==> src/rtl/prio_sel_pkg.sv <==
// Shared helpers for the rotating priority select: index modulo and bit-vector rotation.
// Vectors are carried at the maximum supported width; callers truncate to their own width.
package prio_sel_pkg;

    localparam int unsigned MaxWidth = 64;

    typedef logic [MaxWidth-1:0] vec_t;

    function automatic int unsigned idx_mod(input int unsigned i, input int unsigned width);
        return i % width;
    endfunction

    // Bit i of the result takes bit (i + amt) mod width of v; bits at or above width are zero.
    function automatic vec_t rotr(input vec_t v, input int unsigned width,
                                  input int unsigned amt);
        vec_t r;
        r = '0;
        for (int unsigned i = 0; i < MaxWidth; i++) begin
            if (i < width) begin
                r[i] = v[6'(idx_mod(i + amt, width))];
            end
        end
        return r;
    endfunction

    function automatic vec_t rotl(input vec_t v, input int unsigned width,
                                  input int unsigned amt);
        return rotr(v, width, idx_mod(width - idx_mod(amt, width), width));
    endfunction

endpackage

==> src/rtl/rr_priority_select_if.sv <==
// Request/grant bundle between requesters, the select block and the grant consumer.
// The select block uses the slave modport; the stimulus/consumer side uses master.
interface rr_priority_select_if #(
    parameter int unsigned WIDTH      = 8,
    parameter int unsigned NUM_GRANTS = 2
);
    localparam int unsigned IDX_W = $clog2(WIDTH);
    localparam int unsigned CNT_W = $clog2(NUM_GRANTS + 1);

    logic [WIDTH-1:0]                 req;
    logic                             out_ready;
    logic                             out_valid;
    logic [NUM_GRANTS-1:0][IDX_W-1:0] grant_idx;
    logic [NUM_GRANTS-1:0]            grant_vld;
    logic [WIDTH-1:0]                 grant_mask;
    logic [CNT_W-1:0]                 grant_cnt;

    modport master (
        output req,
        output out_ready,
        input  out_valid,
        input  grant_idx,
        input  grant_vld,
        input  grant_mask,
        input  grant_cnt
    );

    modport slave (
        input  req,
        input  out_ready,
        output out_valid,
        output grant_idx,
        output grant_vld,
        output grant_mask,
        output grant_cnt
    );

endinterface

==> src/rtl/priority_decoder.sv <==
// Highest-set-bit decoder: one-hot, index and valid for the top-most set bit of req_i.
module priority_decoder #(
    parameter int unsigned WIDTH = 8
) (
    input  logic [WIDTH-1:0]         req_i,
    output logic [WIDTH-1:0]         onehot_o,
    output logic [$clog2(WIDTH)-1:0] idx_o,
    output logic                     vld_o
);

    always_comb begin
        onehot_o = '0;
        idx_o    = '0;
        vld_o    = 1'b0;
        // Ascending scan: the last set bit seen, i.e. the highest, wins.
        for (int unsigned i = 0; i < WIDTH; i++) begin
            if (req_i[i]) begin
                onehot_o    = '0;
                onehot_o[i] = 1'b1;
                idx_o       = $clog2(WIDTH)'(i);
                vld_o       = 1'b1;
            end
        end
    end

endmodule

==> src/rtl/rr_priority_select.sv <==
// Round-robin multi-grant select: up to NUM_GRANTS requesters per transfer, registered outputs.
// Define RR_PRIORITY_SELECT_FIXED_EN for fixed highest-index-first priority with no pointer.
module rr_priority_select
    import prio_sel_pkg::*;
#(
    parameter int unsigned WIDTH      = 8,
    parameter int unsigned NUM_GRANTS = 2
) (
    input logic                 clk,
    input logic                 rst,
    rr_priority_select_if.slave bus
);

    localparam int unsigned IDX_W = $clog2(WIDTH);
    localparam int unsigned CNT_W = $clog2(NUM_GRANTS + 1);

    logic                             load;
    logic [IDX_W-1:0]                 ptr;
    int unsigned                      shamt;
    logic [WIDTH-1:0]                 rot_req;

    logic [NUM_GRANTS-1:0][WIDTH-1:0] dec_oh;
    logic [NUM_GRANTS-1:0][IDX_W-1:0] dec_idx;
    logic [NUM_GRANTS-1:0]            dec_vld;

    logic                             out_valid_q;
    logic [NUM_GRANTS-1:0][IDX_W-1:0] grant_idx_d,  grant_idx_q;
    logic [NUM_GRANTS-1:0]            grant_vld_d,  grant_vld_q;
    logic [WIDTH-1:0]                 grant_mask_d, grant_mask_q;
    logic [CNT_W-1:0]                 grant_cnt_d,  grant_cnt_q;

    assign load = !out_valid_q || bus.out_ready;

`ifdef RR_PRIORITY_SELECT_FIXED_EN
    assign ptr = IDX_W'(WIDTH - 1);
`else
    logic [IDX_W-1:0] ptr_q, ptr_d;

    assign ptr = ptr_q;

    // Next search starts just below the last requester granted in this transfer.
    always_comb begin
        ptr_d = ptr_q;
        for (int unsigned k = 0; k < NUM_GRANTS; k++) begin
            if (dec_vld[k]) begin
                ptr_d = IDX_W'(idx_mod(32'(grant_idx_d[k]) + WIDTH - 1, WIDTH));
            end
        end
    end

    always_ff @(posedge clk) begin
        if (rst) begin
            ptr_q <= IDX_W'(WIDTH - 1);
        end else if (load) begin
            ptr_q <= ptr_d;
        end
    end
`endif

    // Rotate so requester ptr lands on the top bit; descending bit order is then priority order.
    assign shamt   = idx_mod(32'(ptr) + 1, WIDTH);
    assign rot_req = WIDTH'(rotr(vec_t'(bus.req), WIDTH, shamt));

    for (genvar k = 0; k < NUM_GRANTS; k++) begin : g_slot
        logic [WIDTH-1:0] taken;
        logic [WIDTH-1:0] oh;

        if (k == 0) begin : g_first
            assign taken = '0;
        end else begin : g_rest
            assign taken = g_slot[k-1].taken | g_slot[k-1].oh;
        end

        priority_decoder #(
            .WIDTH (WIDTH)
        ) u_dec (
            .req_i    (rot_req & ~taken),
            .onehot_o (oh),
            .idx_o    (dec_idx[k]),
            .vld_o    (dec_vld[k])
        );

        assign dec_oh[k] = oh;
    end

    always_comb begin
        grant_idx_d  = '0;
        grant_vld_d  = '0;
        grant_mask_d = '0;
        grant_cnt_d  = '0;
        for (int unsigned k = 0; k < NUM_GRANTS; k++) begin
            if (dec_vld[k]) begin
                grant_vld_d[k] = 1'b1;
                grant_idx_d[k] = IDX_W'(idx_mod(32'(dec_idx[k]) + shamt, WIDTH));
                grant_mask_d   = grant_mask_d | WIDTH'(rotl(vec_t'(dec_oh[k]), WIDTH, shamt));
                grant_cnt_d    = grant_cnt_d + CNT_W'(1);
            end
        end
    end

    always_ff @(posedge clk) begin
        if (rst) begin
            out_valid_q  <= 1'b0;
            grant_idx_q  <= '0;
            grant_vld_q  <= '0;
            grant_mask_q <= '0;
            grant_cnt_q  <= '0;
        end else if (load) begin
            out_valid_q  <= |bus.req;
            grant_idx_q  <= grant_idx_d;
            grant_vld_q  <= grant_vld_d;
            grant_mask_q <= grant_mask_d;
            grant_cnt_q  <= grant_cnt_d;
        end
    end

    assign bus.out_valid  = out_valid_q;
    assign bus.grant_idx  = grant_idx_q;
    assign bus.grant_vld  = grant_vld_q;
    assign bus.grant_mask = grant_mask_q;
    assign bus.grant_cnt  = grant_cnt_q;

endmodule

==> src/flat_wrapper.sv <==
// flat-port wrapper written by rule: the top's interface ports become plain ports
module rr_priority_select_flat import prio_sel_pkg::*;
#(
    parameter int unsigned WIDTH      = 8,
    parameter int unsigned NUM_GRANTS = 2
)
  (clk, rst, bus_req, bus_out_ready, bus_out_valid, bus_grant_idx, bus_grant_vld, bus_grant_mask, bus_grant_cnt);
  rr_priority_select_if #(.WIDTH(WIDTH), .NUM_GRANTS(NUM_GRANTS)) bus_i ();
  input logic clk;
  input logic rst;
  input wire logic [$bits(bus_i.req)-1:0] bus_req;
  input wire logic [$bits(bus_i.out_ready)-1:0] bus_out_ready;
  output wire logic [$bits(bus_i.out_valid)-1:0] bus_out_valid;
  output wire logic [$bits(bus_i.grant_idx)-1:0] bus_grant_idx;
  output wire logic [$bits(bus_i.grant_vld)-1:0] bus_grant_vld;
  output wire logic [$bits(bus_i.grant_mask)-1:0] bus_grant_mask;
  output wire logic [$bits(bus_i.grant_cnt)-1:0] bus_grant_cnt;
  assign bus_i.req = bus_req;
  assign bus_i.out_ready = bus_out_ready;
  assign bus_out_valid = bus_i.out_valid;
  assign bus_grant_idx = bus_i.grant_idx;
  assign bus_grant_vld = bus_i.grant_vld;
  assign bus_grant_mask = bus_i.grant_mask;
  assign bus_grant_cnt = bus_i.grant_cnt;
  rr_priority_select #(.WIDTH(WIDTH), .NUM_GRANTS(NUM_GRANTS)) u_core (.clk(clk), .rst(rst), .bus(bus_i));
endmodule
==> config.mk <==
export PLATFORM = ihp-sg13g2
export DESIGN_NAME = rr_priority_select_flat
export DESIGN_NICKNAME = d
export VERILOG_FILES = /design/src/rtl/prio_sel_pkg.sv /design/src/rtl/rr_priority_select_if.sv /design/src/rtl/priority_decoder.sv /design/src/rtl/rr_priority_select.sv /design/src/flat_wrapper.sv
export SDC_FILE = /design/constraint.sdc
export NUM_CORES = 1
export LEC_CHECK = 0
export BUFFER_PORTS_ARGS = -buffer_cell sg13g2_buf_2
export CORE_MARGIN = 17
export CORE_UTILIZATION = 30
export CTS_CLUSTER_DIAMETER = 150
export DETAILED_ROUTE_END_ITERATION = 10
export PLACE_DENSITY_LB_ADDON = 0.2
export REMOVE_ABC_BUFFERS = 1
export SYNTH_ARGS = -nofsm -noshare
export SYNTH_HDL_FRONTEND = slang
export SYNTH_SLANG_ARGS = --single-unit
==> constraint.sdc <==
create_clock -name clk -period 2.2 [get_ports clk]
set_input_delay 0.44 -clock clk [delete_from_list [all_inputs] [get_ports clk]]
set_output_delay 0.44 -clock clk [all_outputs]
set_load 0.005 [all_outputs]
Yosys cells after proc, flatten, opt, wreduce, memory -nomap -nowiden. Cells that the tools add are included. W data, S select, Z words.

Register bits after elaboration: 22. Bits of input ports: 11. Output and inout bits: 19. Logic and storage cells: 158.

$add $sub $neg: 23. Order comparisons: 16. Mux-type cells: 104. Bitwise gates (word level): 3. Reductions and logical operators: 5.

Operators with widths (number): $mux W8 (16); $lt A3 B7 Y1 const B (16); $bmux W1 S3 (24); $mux W3 (16); $mux W1 (47); $add A3 B3 Y3 const A (8); $add A2 B3 Y3 const A (4); $add A3 B1 Y3 const B (3); $and A8 B8 Y8 (1); $not A8 Y8 (1); $or A8 B8 Y8 (1); $reduce_or A8 Y1 (1); $add A1 B3 Y3 const A (2); $add A3 B3 Y3 (2); $sub A3 B1 Y3 const B (2); $sub A1 B3 Y3 const A (1); $add A1 B1 Y2 const B (1); $mux W2 (1); $reduce_and A2 Y1 (1); $reduce_bool A2 Y1 (1); $logic_not A1 Y1 (1); $logic_or A1 B1 Y1 (1).

Longest topological paths before layout. Gate-level depths: netlist of the first run.

Depth after elaboration: 25. Depth in mapped cells: 13. Mapped depth without buffers: 9.

Modules after synthesis. A second synthesis of the first run with hierarchy kept.

Cell total of the unflattened synthesis: 297. Area total of the unflattened synthesis: 4644.4 um^2.

Modules (own cells, without submodules): rr_priority_select (times used 1, cells each 249, area an instance 4223.5 um^2, seq. area each 1077.8 um^2); priority_decoder (times used 2, cells each 24, area an instance 210.5 um^2, seq. area each 0.0 um^2).

Worst setup path after synthesis of the first run. Ideal clock, no wire load.

Kind: input to register. From: in bus_req[6]. To: reg u_core.ptr_q[2] (netlist: u_core.ptr[2]). Library setup time: 124 ps. Data arrival time: 1787 ps. Slack: 290 ps. Stages: 10. Cells stage by stage: mux4_1 mux2_1 buf_2 nor4_1 nor4_2 o21ai_1 a221oi_1 o21ai_1 a21oi_1 or4_1.

Word-level cells in the longest chain between the ends: 24. Elaborated cells between the ends (all ways): 68. Classes of those cells: add/sub: 6; mux: 58; bitwise: 2; reduce/logical: 2.

Ends and longest elaborated chain: start: declaration (RTL line flat_wrapper.sv:11) `input wire logic [$bits(bus_i.req)-1:0] bus_req;`; parallel branches: the longest is 24 deep, another holds $mux W8; end signal: assignment (RTL line rr_priority_select.sv:53) `ptr_q <= IDX_W'(WIDTH - 1);`; end signal: assignment (RTL line rr_priority_select.sv:55) `ptr_q <= ptr_d;`; end: declaration (RTL line rr_priority_select.sv:37) `logic [IDX_W-1:0] ptr_q, ptr_d;`.

Parallel ways; which one is timed is not known. The select of a mux whose other input is x is not followed. A chain may end at the register's enable or synchronous reset.

Worst setup path after layout of the first run.
From: reg u_core.ptr_q[0] (netlist: u_core.ptr[0]). To: reg u_core.grant_mask_q[2] (netlist: u_core.bus.grant_mask[2]).

Word-level cells in the longest chain between the ends: 25. Elaborated cells between the ends (all ways): 67. Classes of those cells: add/sub: 10; mux: 54; bitwise: 3.

Ends and longest elaborated chain: $add A3 B1 Y3 * (RTL line rr_priority_select.sv:61) `assign shamt = idx_mod(32'(ptr) + 1, WIDTH);`; $add A1 B3 Y3 / $bmux W1 S3 (equally long branches) (RTL line prio_sel_pkg.sv:20) `r[i] = v[6'(idx_mod(i + amt, width))];`; $bmux W1 S3 / $mux W1 (equally long branches) (RTL line prio_sel_pkg.sv:20); $mux W1 (on tied branches) (RTL line prio_sel_pkg.sv:20, priority_decoder.sv:17); $mux W8 (7 in series) (RTL line priority_decoder.sv:17) `if (req_i[i]) begin`; $not A8 Y8 (RTL line rr_priority_select.sv:77) `.req_i (rot_req & ~taken),`; $and A8 B8 Y8 (RTL line rr_priority_select.sv:77); $mux W1 (RTL line priority_decoder.sv:17); $mux W8 (7 in series) (RTL line priority_decoder.sv:17); $bmux W1 S3 (RTL line prio_sel_pkg.sv:20); $mux W1 (implied by the code) (RTL line prio_sel_pkg.sv:20); $or A8 B8 Y8 (RTL line rr_priority_select.sv:95) `grant_mask_d = grant_mask_d | WIDTH'(rotl(vec_t'(dec_oh[k]), WIDTH, shamt));`; $mux W8 * (RTL line rr_priority_select.sv:92) `if (dec_vld[k]) begin`; end signal: assignment (RTL line rr_priority_select.sv:112) `grant_mask_q <= grant_mask_d;`; end: declaration (RTL line rr_priority_select.sv:29) `logic [WIDTH-1:0] grant_mask_d, grant_mask_q;`.

Every way passes the cells marked *; elsewhere a longest branch is shown, timed or not. The select of a mux whose other input is x is not followed.

==> results of run 1 <==
[cells in the final DEF, fill, tap and decap left out, types with 3 or more instances in the layout]
cell type and instances:
buf_2 36, mux2_1 21, inv_1 10, or2_1 6
nor3_1 5, nand2_1 21, and2_1 8, nor2_1 26
mux4_1 10, nor4_1 3, xor2_1 3, nor2b_1 3
nand4_1 3, dfrbpq_1 19, xnor2_1 15, nand3_1 12
a21o_1 7, buf_1 56, or3_1 4, tiehi 20
buf_4 5, a221oi_1 8, o21ai_1 22, a21oi_1 30
nand2b_1 5, a22oi_1 11
[cell usage after synthesis (all sizes together) (5+ instances only)]
| cell | n | area (um2) |
|---|---|---|
| a21oi | 30 | 272 |
| nor2 | 28 | 207 |
| buf | 27 | 312 |
| mux2 | 22 | 401 |
| o21ai | 22 | 200 |
| nand2 | 21 | 152 |
| dfrbpq | 20 | 980 |
| xnor2 | 15 | 218 |
| nand3 | 12 | 109 |
| a22oi | 11 | 119 |
| inv | 10 | 54.4 |
| mux4 | 10 | 381 |
| a221oi | 8 | 116 |
| and2 | 8 | 72.6 |
| a21o | 7 | 88.9 |
| nor3 | 6 | 61.7 |
| or2 | 6 | 54.4 |
| nand2b | 5 | 45.4 |
[through the flow]
step                hold WS (ns)  setup WS (ns)
floorplan                  0.274         -0.138
global placement           0.285         0.0268
detailed placement         0.291         0.0124
CTS                        0.302         0.0531
global route               0.323        0.00188
finish                     0.297          0.152
[worst max path at each step]
| stage | slack, ns | endpoint | startpoint |
|---|---|---|---|
| 2_1_floorplan | -0.14 | u_core.ptr[2]$_SDFFE_PP1P_ | u_core.ptr[0]$_SDFFE_PP1P_ |
| 3_3_place_gp | 0.03 | u_core.bus.grant_mask[2]$_SDFFE_PP0P_ | bus_req[6] |
| 3_5_place_dp | 0.01 | u_core.ptr[2]$_SDFFE_PP1P_ | bus_req[6] |
| 4_1_cts | 0.05 | u_core.ptr[1]$_SDFFE_PP1P_ | u_core.ptr[1]$_SDFFE_PP1P_ |
| 5_1_grt | 0.002 | u_core.bus.grant_mask[2]$_SDFFE_PP0P_ | u_core.ptr[0]$_SDFFE_PP1P_ |
| 6_report | 0.15 | u_core.bus.grant_mask[2]$_SDFFE_PP0P_ | u_core.ptr[0]$_SDFFE_PP1P_ |
[final cells by class]
class / count / area share
repair buffers: 92 / 0.153
multi-input cells: 234 / 0.584
inverters: 10 / 0.0114
clock buffers: 5 / 0.0152
tie cells: 20 / 0.0304
flip-flops and latches: 20 / 0.205
[power breakdown]
group,internal (mW),switching (mW)
sequential,0.663,0.0583
combinational,1.03,1.18
clock,0.0836,0.0805
[cell families after synthesis]
logic type / after synthesis / share of synthesized area
xor+xnor: 18 / 0.0631
compound gates: 78 / 0.192
other cells: 1 / 0.00175
mux: 32 / 0.189
flops: 20 / 0.236
simple gates: 106 / 0.229
buf+inv: 37 / 0.0885
[timing repair]
item	CTS	global route
endpoints found under the setup margin	0	16
hold endpoints to repair	0	0
setup buffers	0	1
resized for setup	0	2
[flip-flops by register name (all words and copies together), names as in the netlist]
name and count:
u_core.bus.grant_idx 6, u_core.bus.grant_cnt 2, u_core.bus.grant_mask 8, u_core.ptr 3, u_core.bus.out_valid 1
[critical path, stage by stage (launching register included)]
cell and delay [ns]:
dfrbpq_1 0.32, mux4_1 0.31, mux2_1 0.22, buf_1 0.14, nor4_1 0.17, o21ai_1 0.12
a221oi_1 0.20, a22oi_1 0.15, a221oi_1 0.18, a21oi_1 0.06, nor2_1 0.06
[metal layers]
metal | share of wire | routed length [um]
Metal2 | 0.50 | 4590
Metal3 | 0.49 | 4480
Metal5 | 0 | 0
Metal4 | 0.018 | 164
==> impl_metrics.prom, run 1 <==
# TYPE chip_impl_metric gauge
chip_impl_info{name="outcome",value="finished, final reports clean"} 1
chip_impl_info{name="min_to",value="u_core.bus.grant_mask[7]$_SDFFE_PP0P_"} 1
chip_impl_metric{name="synthesis.area_per_instance",unit="um2"} 14.2
chip_impl_metric{name="synthDistinctLibCells",unit=""} 35
chip_impl_metric{name="finalCriticalPeriod",unit="ns"} 2.05
chip_impl_metric{name="well_tap_cell_count",unit=""} 0
chip_impl_metric{name="start_util",unit=""} 0.312
chip_impl_metric{name="final-hold-violation-count",unit=""} 0
chip_impl_info{name="grt_setup_unrepaired",value="false"} 1
chip_impl_metric{name="detail-route-antenna-nets",unit=""} 0
chip_impl_metric{name="fin_worst_skew",unit="ns"} 0.00662
chip_impl_metric{name="worst-path-max-fanout",unit=""} 8
chip_impl_metric{name="power.static_leakage",unit="nW"} 546
chip_impl_metric{name="report.final.setup_viol",unit=""} 0
chip_impl_metric{name="route.vias.total",unit=""} 2360
chip_impl_metric{name="max_cap_viol_count",unit=""} 0
chip_impl_metric{name="area.growth.synth_to_final",unit="%"} 15.4
chip_impl_metric{name="floorplan.core_area",unit="um2"} 13300
chip_impl_metric{name="synth.yosys.warnings",unit=""} 1
chip_impl_metric{name="grt_max_degree",unit=""} 9
chip_impl_metric{name="grt_use_metal3",unit=""} 0.0939
chip_impl_metric{name="multi_input_area",unit="um2"} 2790
chip_impl_metric{name="grt-ovfl-total",unit=""} 0
chip_impl_metric{name="non_filler_instances",unit=""} 381
chip_impl_metric{name="slew_violations",unit=""} 0
chip_impl_metric{name="global_route.usage.metal2",unit=""} 0.131
chip_impl_metric{name="fmax",unit="MHz"} 488
chip_impl_metric{name="number_of_antenna_violations_at_the_first_check_in_global_routing",unit=""} 0
chip_impl_metric{name="diodes",unit=""} 0
chip_impl_metric{name="finalSetupTns",unit="ns"} 0
chip_impl_info{name="cts_root_buf",value="buf_4"} 1
chip_impl_metric{name="cts_hold_repair.buffers",unit=""} 0
chip_impl_metric{name="postPlaceCellArea",unit="um2"} 4700
chip_impl_metric{name="io_buffer_count",unit=""} 29
chip_impl_metric{name="timing_worst_slew_pin_value",unit="ns"} 0.227
chip_impl_metric{name="cp.arrival",unit="ns"} 2.11
chip_impl_metric{name="dpl.hpwl",unit="um"} 7690
chip_impl_metric{name="synth_area",unit="um2"} 4140
chip_impl_metric{name="tritoncts.num_buffers",unit=""} 5
chip_impl_metric{name="die_y",unit="um"} 152
chip_impl_info{name="cts_tree",value="done"} 1
chip_impl_metric{name="post_detailed_route_wirelength_per_cell",unit="um"} 24.3
chip_impl_metric{name="vias_per_cell",unit=""} 6.19
chip_impl_metric{name="required_time_of_the_critical_path",unit="ns"} 2.27
chip_impl_metric{name="peakVddDrop",unit="mV"} 5.90
chip_impl_metric{name="synth_sequential_area_ratio",unit=""} 0.236
chip_impl_metric{name="final-seq-area",unit="um2"} 982
chip_impl_info{name="type_of_element_capturing_the_critical_path",value="flop"} 1
chip_impl_metric{name="power-per-cell-area",unit="nW/um2"} 648
chip_impl_metric{name="routabilityCongestion",unit=""} 0.493
chip_impl_metric{name="finalInstanceArea",unit="um2"} 4780
chip_impl_info{name="type_of_the_most_critical_hold_path",value="reg2reg"} 1
chip_impl_metric{name="design.final.nets",unit=""} 394
chip_impl_info{name="postSynth.topFlopCell",value="dfrbpq_1"} 1
chip_impl_metric{name="dieWidth",unit="um"} 152
chip_impl_metric{name="rows",unit=""} 30
chip_impl_metric{name="fillerInstances",unit=""} 896
chip_impl_metric{name="final_layout_size_suffix_gt1_frac",unit=""} 0.123
chip_impl_metric{name="design.die.area",unit="um2"} 23000
chip_impl_metric{name="first_pass_iters",unit=""} 4
chip_impl_metric{name="postSynthCellCount",unit=""} 292
chip_impl_metric{name="io_pins",unit=""} 30
chip_impl_metric{name="dr.first_iter.drc_count",unit=""} 160
chip_impl_metric{name="clock_sinks",unit=""} 20
chip_impl_metric{name="h-tree-depth",unit=""} 2
chip_impl_info{name="timing.critical_path.from_type",value="flop"} 1
chip_impl_metric{name="final.period_utilization",unit=""} 0.931
chip_impl_metric{name="min_delay_path_depth",unit=""} 2
chip_impl_metric{name="setup_slack_of_the_most_critical_reg_to_reg_path",unit="ns"} 0.15
chip_impl_info{name="timing_worst_setup_path_type",value="reg2reg"} 1
chip_impl_metric{name="reg2regPathDepth",unit=""} 10
chip_impl_metric{name="grt_pass1_wl",unit="um"} 15100
chip_impl_metric{name="first_global_vias",unit=""} 2506
chip_impl_metric{name="worstSkewPairLatency",unit="ns"} 0.19
chip_impl_metric{name="placed_cells_incl_taps",unit=""} 375
chip_impl_info{name="hold_path_startpoint",value="u_core.bus.grant_mask[7]$_SDFFE_PP0P_"} 1
chip_impl_metric{name="maxSlewHeadroom",unit=""} 0.909
chip_impl_metric{name="fanout_violations",unit=""} 0
chip_impl_metric{name="synth-seq-cells",unit=""} 20
chip_impl_info{name="worst_r2r_endpoint",value="u_core.bus.grant_mask[2]$_SDFFE_PP0P_"} 1
chip_impl_info{name="grt.busiest_layer",value="Metal2"} 1
chip_impl_metric{name="wl",unit="um"} 9240
chip_impl_metric{name="clock_tree.buffer_depth",unit=""} 2
chip_impl_metric{name="clock_pin_slew_on_the_worst_setup_and_hold_paths",unit="ns"} 0.04
chip_impl_metric{name="grt_util_metal4",unit=""} 0
chip_impl_metric{name="post-route-util",unit=""} 0.360
chip_impl_metric{name="drt_drc_violations_left",unit=""} 0
chip_impl_metric{name="totalPowerFinal",unit="mW"} 3.10
chip_impl_info{name="worst_r2r_startpoint",value="u_core.ptr[0]$_SDFFE_PP1P_"} 1
chip_impl_metric{name="globalRouteTotalUtil",unit=""} 0.0552
(Power assumes the default switching activity.)
==> run 2, diff against run 1 <==
Settings changed: CORE_ASPECT_RATIO set to 1.1, CORE_UTILIZATION 30 to 40.
==> run 2 against run 1 <==
  * Combinational power about the same
  * Non-clock buffer count increased by 1
  * Final cell count increased by 0.26%
  * Critical path depth increased by 3
  * Sequential cell count unchanged
  * Register-to-register slack got worse by 0.02 ns
  * Critical path type unchanged
==> impl_metrics.prom, run 2 (synthesis results as in run 1) <==
# TYPE chip_impl_metric gauge
chip_impl_metric{name="route.vias.total",unit=""} 2360
chip_impl_metric{name="worst_hold_slack",unit="ns"} 0.294
chip_impl_info{name="timing.critical_path.from_type",value="flop"} 1
chip_impl_metric{name="clock_pin_slew_on_the_worst_setup_and_hold_paths",unit="ns"} 0.04
chip_impl_metric{name="post_detailed_route_wirelength_per_cell",unit="um"} 23.1
chip_impl_metric{name="cts_hold_repair.buffers",unit=""} 0
chip_impl_info{name="outcome",value="finished, final reports clean"} 1
chip_impl_metric{name="max_cap_viol_count",unit=""} 0
chip_impl_metric{name="fanout_violations",unit=""} 0
chip_impl_metric{name="fin_worst_skew",unit="ns"} 0.000950
chip_impl_info{name="cts_tree",value="done"} 1
chip_impl_info{name="timing_worst_setup_path_type",value="reg2reg"} 1
chip_impl_metric{name="globalRouteTotalUtil",unit=""} 0.0660
chip_impl_info{name="mostFrequentLayoutCell",value="buf_1"} 1
chip_impl_metric{name="finalCriticalPeriod",unit="ns"} 2.07
chip_impl_metric{name="cp.arrival",unit="ns"} 2.14
chip_impl_metric{name="routabilityCongestion",unit=""} 0.490
chip_impl_metric{name="timing_worst_slew_pin_value",unit="ns"} 0.246
chip_impl_metric{name="first_global_vias",unit=""} 2353
chip_impl_metric{name="design.final.nets",unit=""} 395
chip_impl_metric{name="io_buffer_count",unit=""} 29
chip_impl_metric{name="required_time_of_the_critical_path",unit="ns"} 2.27
chip_impl_metric{name="slew_violations",unit=""} 0
chip_impl_metric{name="wl",unit="um"} 8830
chip_impl_metric{name="peakVddDrop",unit="mV"} 6.30
chip_impl_metric{name="start_util",unit=""} 0.421
chip_impl_metric{name="grt-ovfl-total",unit=""} 0
chip_impl_metric{name="die_y",unit="um"} 141
chip_impl_metric{name="detail-route-antenna-nets",unit=""} 0
chip_impl_metric{name="drt_drc_violations_left",unit=""} 0
chip_impl_info{name="type_of_element_capturing_the_critical_path",value="flop"} 1
chip_impl_metric{name="maxSlewHeadroom",unit=""} 0.902
chip_impl_metric{name="io_pins",unit=""} 30
chip_impl_metric{name="report.final.setup_viol",unit=""} 0
chip_impl_metric{name="final-hold-violation-count",unit=""} 0
chip_impl_info{name="type_of_the_most_critical_hold_path",value="reg2reg"} 1
chip_impl_metric{name="fmax",unit="MHz"} 483
chip_impl_metric{name="dr.first_iter.drc_count",unit=""} 149
chip_impl_metric{name="non_filler_instances",unit=""} 382
chip_impl_metric{name="worst-path-max-fanout",unit=""} 8
chip_impl_metric{name="power.static_leakage",unit="nW"} 333
chip_impl_metric{name="worst_slack",unit="ns"} 0.128
chip_impl_info{name="cts_root_buf",value="buf_4"} 1
chip_impl_metric{name="totalPowerFinal",unit="mW"} 3.09
chip_impl_metric{name="area.growth.synth_to_final",unit="%"} 16.5
chip_impl_metric{name="design.die.area",unit="um2"} 18400
chip_impl_metric{name="grt_max_degree",unit=""} 9
chip_impl_info{name="layout.cells.most_common_list",value="53 x buf_1, 36 x buf_2, 30 x a21oi_1"} 1
chip_impl_metric{name="largest_reg_flops",unit=""} 8
chip_impl_metric{name="h-tree-depth",unit=""} 2
chip_impl_metric{name="diodes",unit=""} 0
chip_impl_metric{name="final_layout_size_suffix_gt1_frac",unit=""} 0.141
chip_impl_metric{name="worstSkewPairLatency",unit="ns"} 0.19
chip_impl_metric{name="clock_tree.buffer_depth",unit=""} 2
chip_impl_metric{name="dpl.hpwl",unit="um"} 7180
chip_impl_metric{name="vias_per_cell",unit=""} 6.18
chip_impl_metric{name="number_of_antenna_violations_at_the_first_check_in_global_routing",unit=""} 0
chip_impl_metric{name="floorplan.core_area",unit="um2"} 9850
chip_impl_metric{name="clock_sinks",unit=""} 20
chip_impl_metric{name="grt_pass1_wl",unit="um"} 14000
chip_impl_metric{name="power-per-cell-area",unit="nW/um2"} 640
chip_impl_metric{name="preCtsSetupSlack",unit="ns"} -0.00640
chip_impl_metric{name="first_pass_iters",unit=""} 4
chip_impl_metric{name="well_tap_cell_count",unit=""} 0
chip_impl_metric{name="placed_cells_incl_taps",unit=""} 369
chip_impl_metric{name="dieWidth",unit="um"} 131
chip_impl_metric{name="finalSetupTns",unit="ns"} 0
chip_impl_metric{name="tritoncts.num_buffers",unit=""} 5
chip_impl_metric{name="final.period_utilization",unit=""} 0.942
chip_impl_metric{name="rows",unit=""} 27
run 2: changes by cell type in the layout (fill, tap and decap cells not counted):
cell | previous run | this run
nor2_2 | 2 | 1
buf_1 | 56 | 53
dfrbpq_1 | 19 | 20
buf_8 | 0 | 1
buf_4 | 5 | 8
mux2_1 | 21 | 16
nor2_1 | 26 | 27
mux2_2 | 1 | 6
dfrbpq_2 | 1 | 0
run 2: worst max-delay path: stages, from the launching register on:
cell and delay, ns:
dfrbpq_1 0.22, buf_4 0.14, buf_1 0.12, mux4_1 0.16, mux2_1 0.17, buf_1 0.16
xor2_1 0.14, a21oi_1 0.11, o21ai_1 0.10, buf_1 0.09, a221oi_1 0.19, or3_1 0.13
a21oi_1 0.06, or4_1 0.18
run 2: stage by stage:
| step | utilization | area (um2) |
|---|---|---|
| 6_report | 0.491 | 4830 |
| 3_5_place_dp | 0.474 | 4670 |
| 5_1_grt | 0.491 | 4830 |
| 2_1_floorplan | - | 3970 |
| 4_1_cts | 0.482 | 4740 |
| 3_3_place_gp | 0.474 | 4670 |
run 2: repair_timing:
action,in CTS,in global routing
setup buffers,0,8
setup endpoints to repair,0,12
resized for setup,0,10
run 2: path summary, 6_finish.rpt:
path	cells past startpoint	start	slack [ns]	end
worst max-delay path	13	u_core.ptr[1]$_SDFFE_PP1P_	0.13	u_core.ptr[2]$_SDFFE_PP1P_
worst min-delay path	2	u_core.bus.grant_idx[5]$_SDFFE_PP0P_	0.29	u_core.bus.grant_idx[5]$_SDFFE_PP0P_
worst max register to register	13	u_core.ptr[1]$_SDFFE_PP1P_	0.13	u_core.ptr[2]$_SDFFE_PP1P_
worst min register to register	2	u_core.bus.grant_idx[5]$_SDFFE_PP0P_	0.29	u_core.bus.grant_idx[5]$_SDFFE_PP0P_
run 2: layer usage:
layer	wire length, um	part of all wire	global-route usage
Metal5	0	0	0
Metal3	3760	0.43	0.0978
Metal2	4720	0.53	0.175
Metal4	347	0.039	0.00234
run 2: area by class of cell:
cell class | count | area [um2]
Multi-Input combinational cell | 234 | 2800
Tie cell | 20 | 145
Sequential cell | 20 | 980
Inverter | 10 | 54.4
Clock buffer | 5 | 72.6
Fill cell | 608 | 5020
Timing Repair Buffer | 93 | 778
run 2: where the power goes:
part           internal, mW  total [mW]  switching [mW]
logic                  1.05        2.23            1.18
registers             0.662       0.701          0.0399
clock network        0.0834       0.161          0.0777
==> run 3, diff against run 2 <==
Settings changed: RECOVER_POWER set to 25.
==> run 3 against run 2 <==
  * First-iteration DRC count rose by 12%
  * Routed wire length fell by 0.68%
  * Sequential share of layout area rose by 0.061 points
  * Final cell count did not move
  * Power fell by 0.43%
  * Register-to-register slack barely moved
  * Clock skew barely moved
  * Die area did not move
  * Global-route usage did not move
  * Combinational power barely moved
  * Via count did not move
  * Final area fell by 0.30%
  * Critical endpoint unchanged
  * Largest power group unchanged
==> impl_metrics.prom, run 3 (synthesis results as in run 1) <==
# TYPE chip_impl_metric gauge
chip_impl_metric{name="route.vias.total",unit=""} 2360
chip_impl_metric{name="reg2regPathDepth",unit=""} 13
chip_impl_metric{name="min_delay_path_depth",unit=""} 2
chip_impl_metric{name="well_tap_cell_count",unit=""} 0
chip_impl_metric{name="power.static_leakage",unit="nW"} 333
chip_impl_info{name="timing_worst_setup_path_type",value="reg2reg"} 1
chip_impl_metric{name="fillerInstances",unit=""} 615
chip_impl_info{name="path_common_cell",value="buf_1"} 1
chip_impl_metric{name="totalPowerFinal",unit="mW"} 3.08
chip_impl_info{name="cts_root_buf",value="buf_4"} 1
chip_impl_metric{name="worst_slack",unit="ns"} 0.127
chip_impl_metric{name="finalCriticalPeriod",unit="ns"} 2.07
chip_impl_metric{name="io_pins",unit=""} 30
chip_impl_metric{name="worst-path-max-fanout",unit=""} 8
chip_impl_metric{name="tritoncts.num_buffers",unit=""} 5
chip_impl_metric{name="maxSlewHeadroom",unit=""} 0.902
chip_impl_info{name="worst_r2r_endpoint",value="u_core.ptr[2]$_SDFFE_PP1P_"} 1
chip_impl_metric{name="first_global_vias",unit=""} 2353
chip_impl_metric{name="report.final.setup_viol",unit=""} 0
chip_impl_info{name="cts_tree",value="done"} 1
chip_impl_metric{name="detail-route-antenna-nets",unit=""} 0
chip_impl_metric{name="largest_reg_flops",unit=""} 8
chip_impl_metric{name="finalSetupTns",unit="ns"} 0
chip_impl_metric{name="grt_max_degree",unit=""} 9
chip_impl_metric{name="post_detailed_route_wirelength_per_cell",unit="um"} 23.0
chip_impl_metric{name="slew_violations",unit=""} 0
chip_impl_metric{name="power-per-cell-area",unit="nW/um2"} 640
chip_impl_metric{name="required_time_of_the_critical_path",unit="ns"} 2.27
chip_impl_metric{name="fanout_violations",unit=""} 0
chip_impl_metric{name="design.final.nets",unit=""} 395
chip_impl_metric{name="setup_slack_of_the_most_critical_reg_to_reg_path",unit="ns"} 0.13
chip_impl_metric{name="worstSkewPairLatency",unit="ns"} 0.19
chip_impl_metric{name="final-seq-area",unit="um2"} 980
chip_impl_metric{name="clock_pin_slew_on_the_worst_setup_and_hold_paths",unit="ns"} 0.04
chip_impl_metric{name="number_of_antenna_violations_at_the_first_check_in_global_routing",unit=""} 0
chip_impl_metric{name="rows",unit=""} 27
chip_impl_metric{name="start_util",unit=""} 0.421
chip_impl_info{name="type_of_element_capturing_the_critical_path",value="flop"} 1
chip_impl_info{name="layout.cells.most_common_list",value="61 x buf_1, 30 x a21oi_1, 28 x buf_2"} 1
chip_impl_info{name="worst_r2r_startpoint",value="u_core.ptr[1]$_SDFFE_PP1P_"} 1
chip_impl_metric{name="final-hold-violation-count",unit=""} 0
chip_impl_metric{name="grt-ovfl-total",unit=""} 0
chip_impl_metric{name="floorplan.core_area",unit="um2"} 9850
chip_impl_metric{name="dpl.hpwl",unit="um"} 7180
chip_impl_info{name="outcome",value="finished, final reports clean"} 1
chip_impl_metric{name="timing_worst_slew_pin_value",unit="ns"} 0.247
chip_impl_metric{name="drt_drc_violations_left",unit=""} 0
chip_impl_metric{name="clock_tree.buffer_depth",unit=""} 2
chip_impl_metric{name="preCtsSetupSlack",unit="ns"} -0.00640
chip_impl_metric{name="cp.arrival",unit="ns"} 2.15
chip_impl_metric{name="grt_pass1_wl",unit="um"} 14000
chip_impl_metric{name="multi_input_area",unit="um2"} 2800
chip_impl_metric{name="clock_sinks",unit=""} 20
chip_impl_metric{name="globalRouteTotalUtil",unit=""} 0.0660
chip_impl_metric{name="wl",unit="um"} 8770
chip_impl_metric{name="dieWidth",unit="um"} 131
chip_impl_info{name="timing.critical_path.from_type",value="flop"} 1
chip_impl_metric{name="max_cap_viol_count",unit=""} 0
chip_impl_metric{name="h-tree-depth",unit=""} 2
chip_impl_metric{name="dr.first_iter.drc_count",unit=""} 167
chip_impl_metric{name="first_pass_iters",unit=""} 4
chip_impl_metric{name="fin_worst_skew",unit="ns"} 0.00118
chip_impl_metric{name="area.growth.synth_to_final",unit="%"} 16.2
chip_impl_metric{name="cp_slowest_stage_delay",unit="ns"} 0.22
chip_impl_metric{name="cts_hold_repair.buffers",unit=""} 0
chip_impl_metric{name="die_y",unit="um"} 141
chip_impl_info{name="master_of_the_slowest_instance_on_the_critical_path",value="dfrbpq_1"} 1
chip_impl_metric{name="diodes",unit=""} 0
chip_impl_metric{name="final_layout_size_suffix_gt1_frac",unit=""} 0.120
chip_impl_metric{name="vias_per_cell",unit=""} 6.18
chip_impl_info{name="mostFrequentLayoutCell",value="buf_1"} 1
chip_impl_metric{name="io_buffer_count",unit=""} 29
chip_impl_metric{name="design.die.area",unit="um2"} 18400
chip_impl_info{name="type_of_the_most_critical_hold_path",value="reg2reg"} 1
chip_impl_metric{name="routabilityCongestion",unit=""} 0.490
chip_impl_metric{name="fmax",unit="MHz"} 482
chip_impl_info{name="cp_cell_sequence",value="buf_4 > buf_1 > mux4_1 > mux2_1 > buf_1 > xor2_1 > a21oi_1 > o21ai_1 > buf_1 > a221oi_1 > or3_1 > a21oi_1 > or4_1"} 1
chip_impl_info{name="hold_path_startpoint",value="u_core.bus.grant_idx[5]$_SDFFE_PP0P_"} 1
chip_impl_metric{name="final.period_utilization",unit=""} 0.942
chip_impl_info{name="min_to",value="u_core.bus.grant_idx[5]$_SDFFE_PP0P_"} 1
chip_impl_metric{name="peakVddDrop",unit="mV"} 6.23
chip_impl_metric{name="worst_hold_slack",unit="ns"} 0.292
## run 3: cell count changes in the layout (fill, tap and decap cells not counted)
cell and delta:
buf_2 -8, buf_1 +8
## run 3: how the worst max path moves through the flow
| stage | cells after the start | from | slack (ns) | end |
|---|---|---|---|---|
| floorplan | 9 | u_core.ptr[0]$_SDFFE_PP1P_ | -0.14 | u_core.ptr[2]$_SDFFE_PP1P_ |
| global placement | 11 | bus_req[7] | 0.003 | u_core.ptr[1]$_SDFFE_PP1P_ |
| detailed placement | 12 | bus_req[6] | -0.006 | u_core.ptr[1]$_SDFFE_PP1P_ |
| CTS | 12 | u_core.ptr[1]$_SDFFE_PP1P_ | 0.08 | u_core.ptr[1]$_SDFFE_PP1P_ |
| global route | 13 | u_core.ptr[1]$_SDFFE_PP1P_ | -0.02 | u_core.ptr[2]$_SDFFE_PP1P_ |
| finish | 13 | u_core.ptr[1]$_SDFFE_PP1P_ | 0.13 | u_core.ptr[2]$_SDFFE_PP1P_ |
## run 3: repair_timing
action | 4_1_cts | 5_1_grt
setup endpoints to repair | 0 | 12
gates resized for setup | 0 | 10
setup buffers | 0 | 8
## run 3: critical path: cells and delay by family, from the launching register on
family                 cells  cell delay [ns]
buffers and inverters      4             0.50
multiplexers               2             0.32
XOR/XNOR                   1             0.14
AO/OA/AOI/OAI              4             0.46
AND/OR/NAND/NOR            2             0.31
flip-flops                 1             0.22
## run 3: metrics by stage
step | cells | utilization | cell area (um2)
floorplan | 284 | - | 3970
global placement | 369 | 0.474 | 4670
detailed placement | 369 | 0.474 | 4670
CTS | 374 | 0.482 | 4740
global route | 382 | 0.489 | 4820
finish | 382 | 0.489 | 4820
## run 3: layout make-up
class | instances | share of cell area
Timing Repair Buffer | 93 | 0.159
Inverter | 10 | 0.0113
Tie cell | 20 | 0.0301
Sequential cell | 20 | 0.203
Clock buffer | 5 | 0.0151
Multi-Input combinational cell | 234 | 0.581
## run 3: metal layers
| metal | part of all wire | wire, um | track usage |
|---|---|---|---|
| Metal4 | 0.039 | 346 | 0.00234 |
| Metal2 | 0.53 | 4650 | 0.175 |
| Metal3 | 0.43 | 3750 | 0.0978 |
| Metal5 | 0.0027 | 24 | 0 |
## run 3: power by group
part / switching (mW) / total, mW / internal, mW
Combinational: 1.17 / 2.22 / 1.04
Clock: 0.0779 / 0.162 / 0.0834
Sequential: 0.0392 / 0.701 / 0.661
Total: 1.29 / 3.08 / 1.79
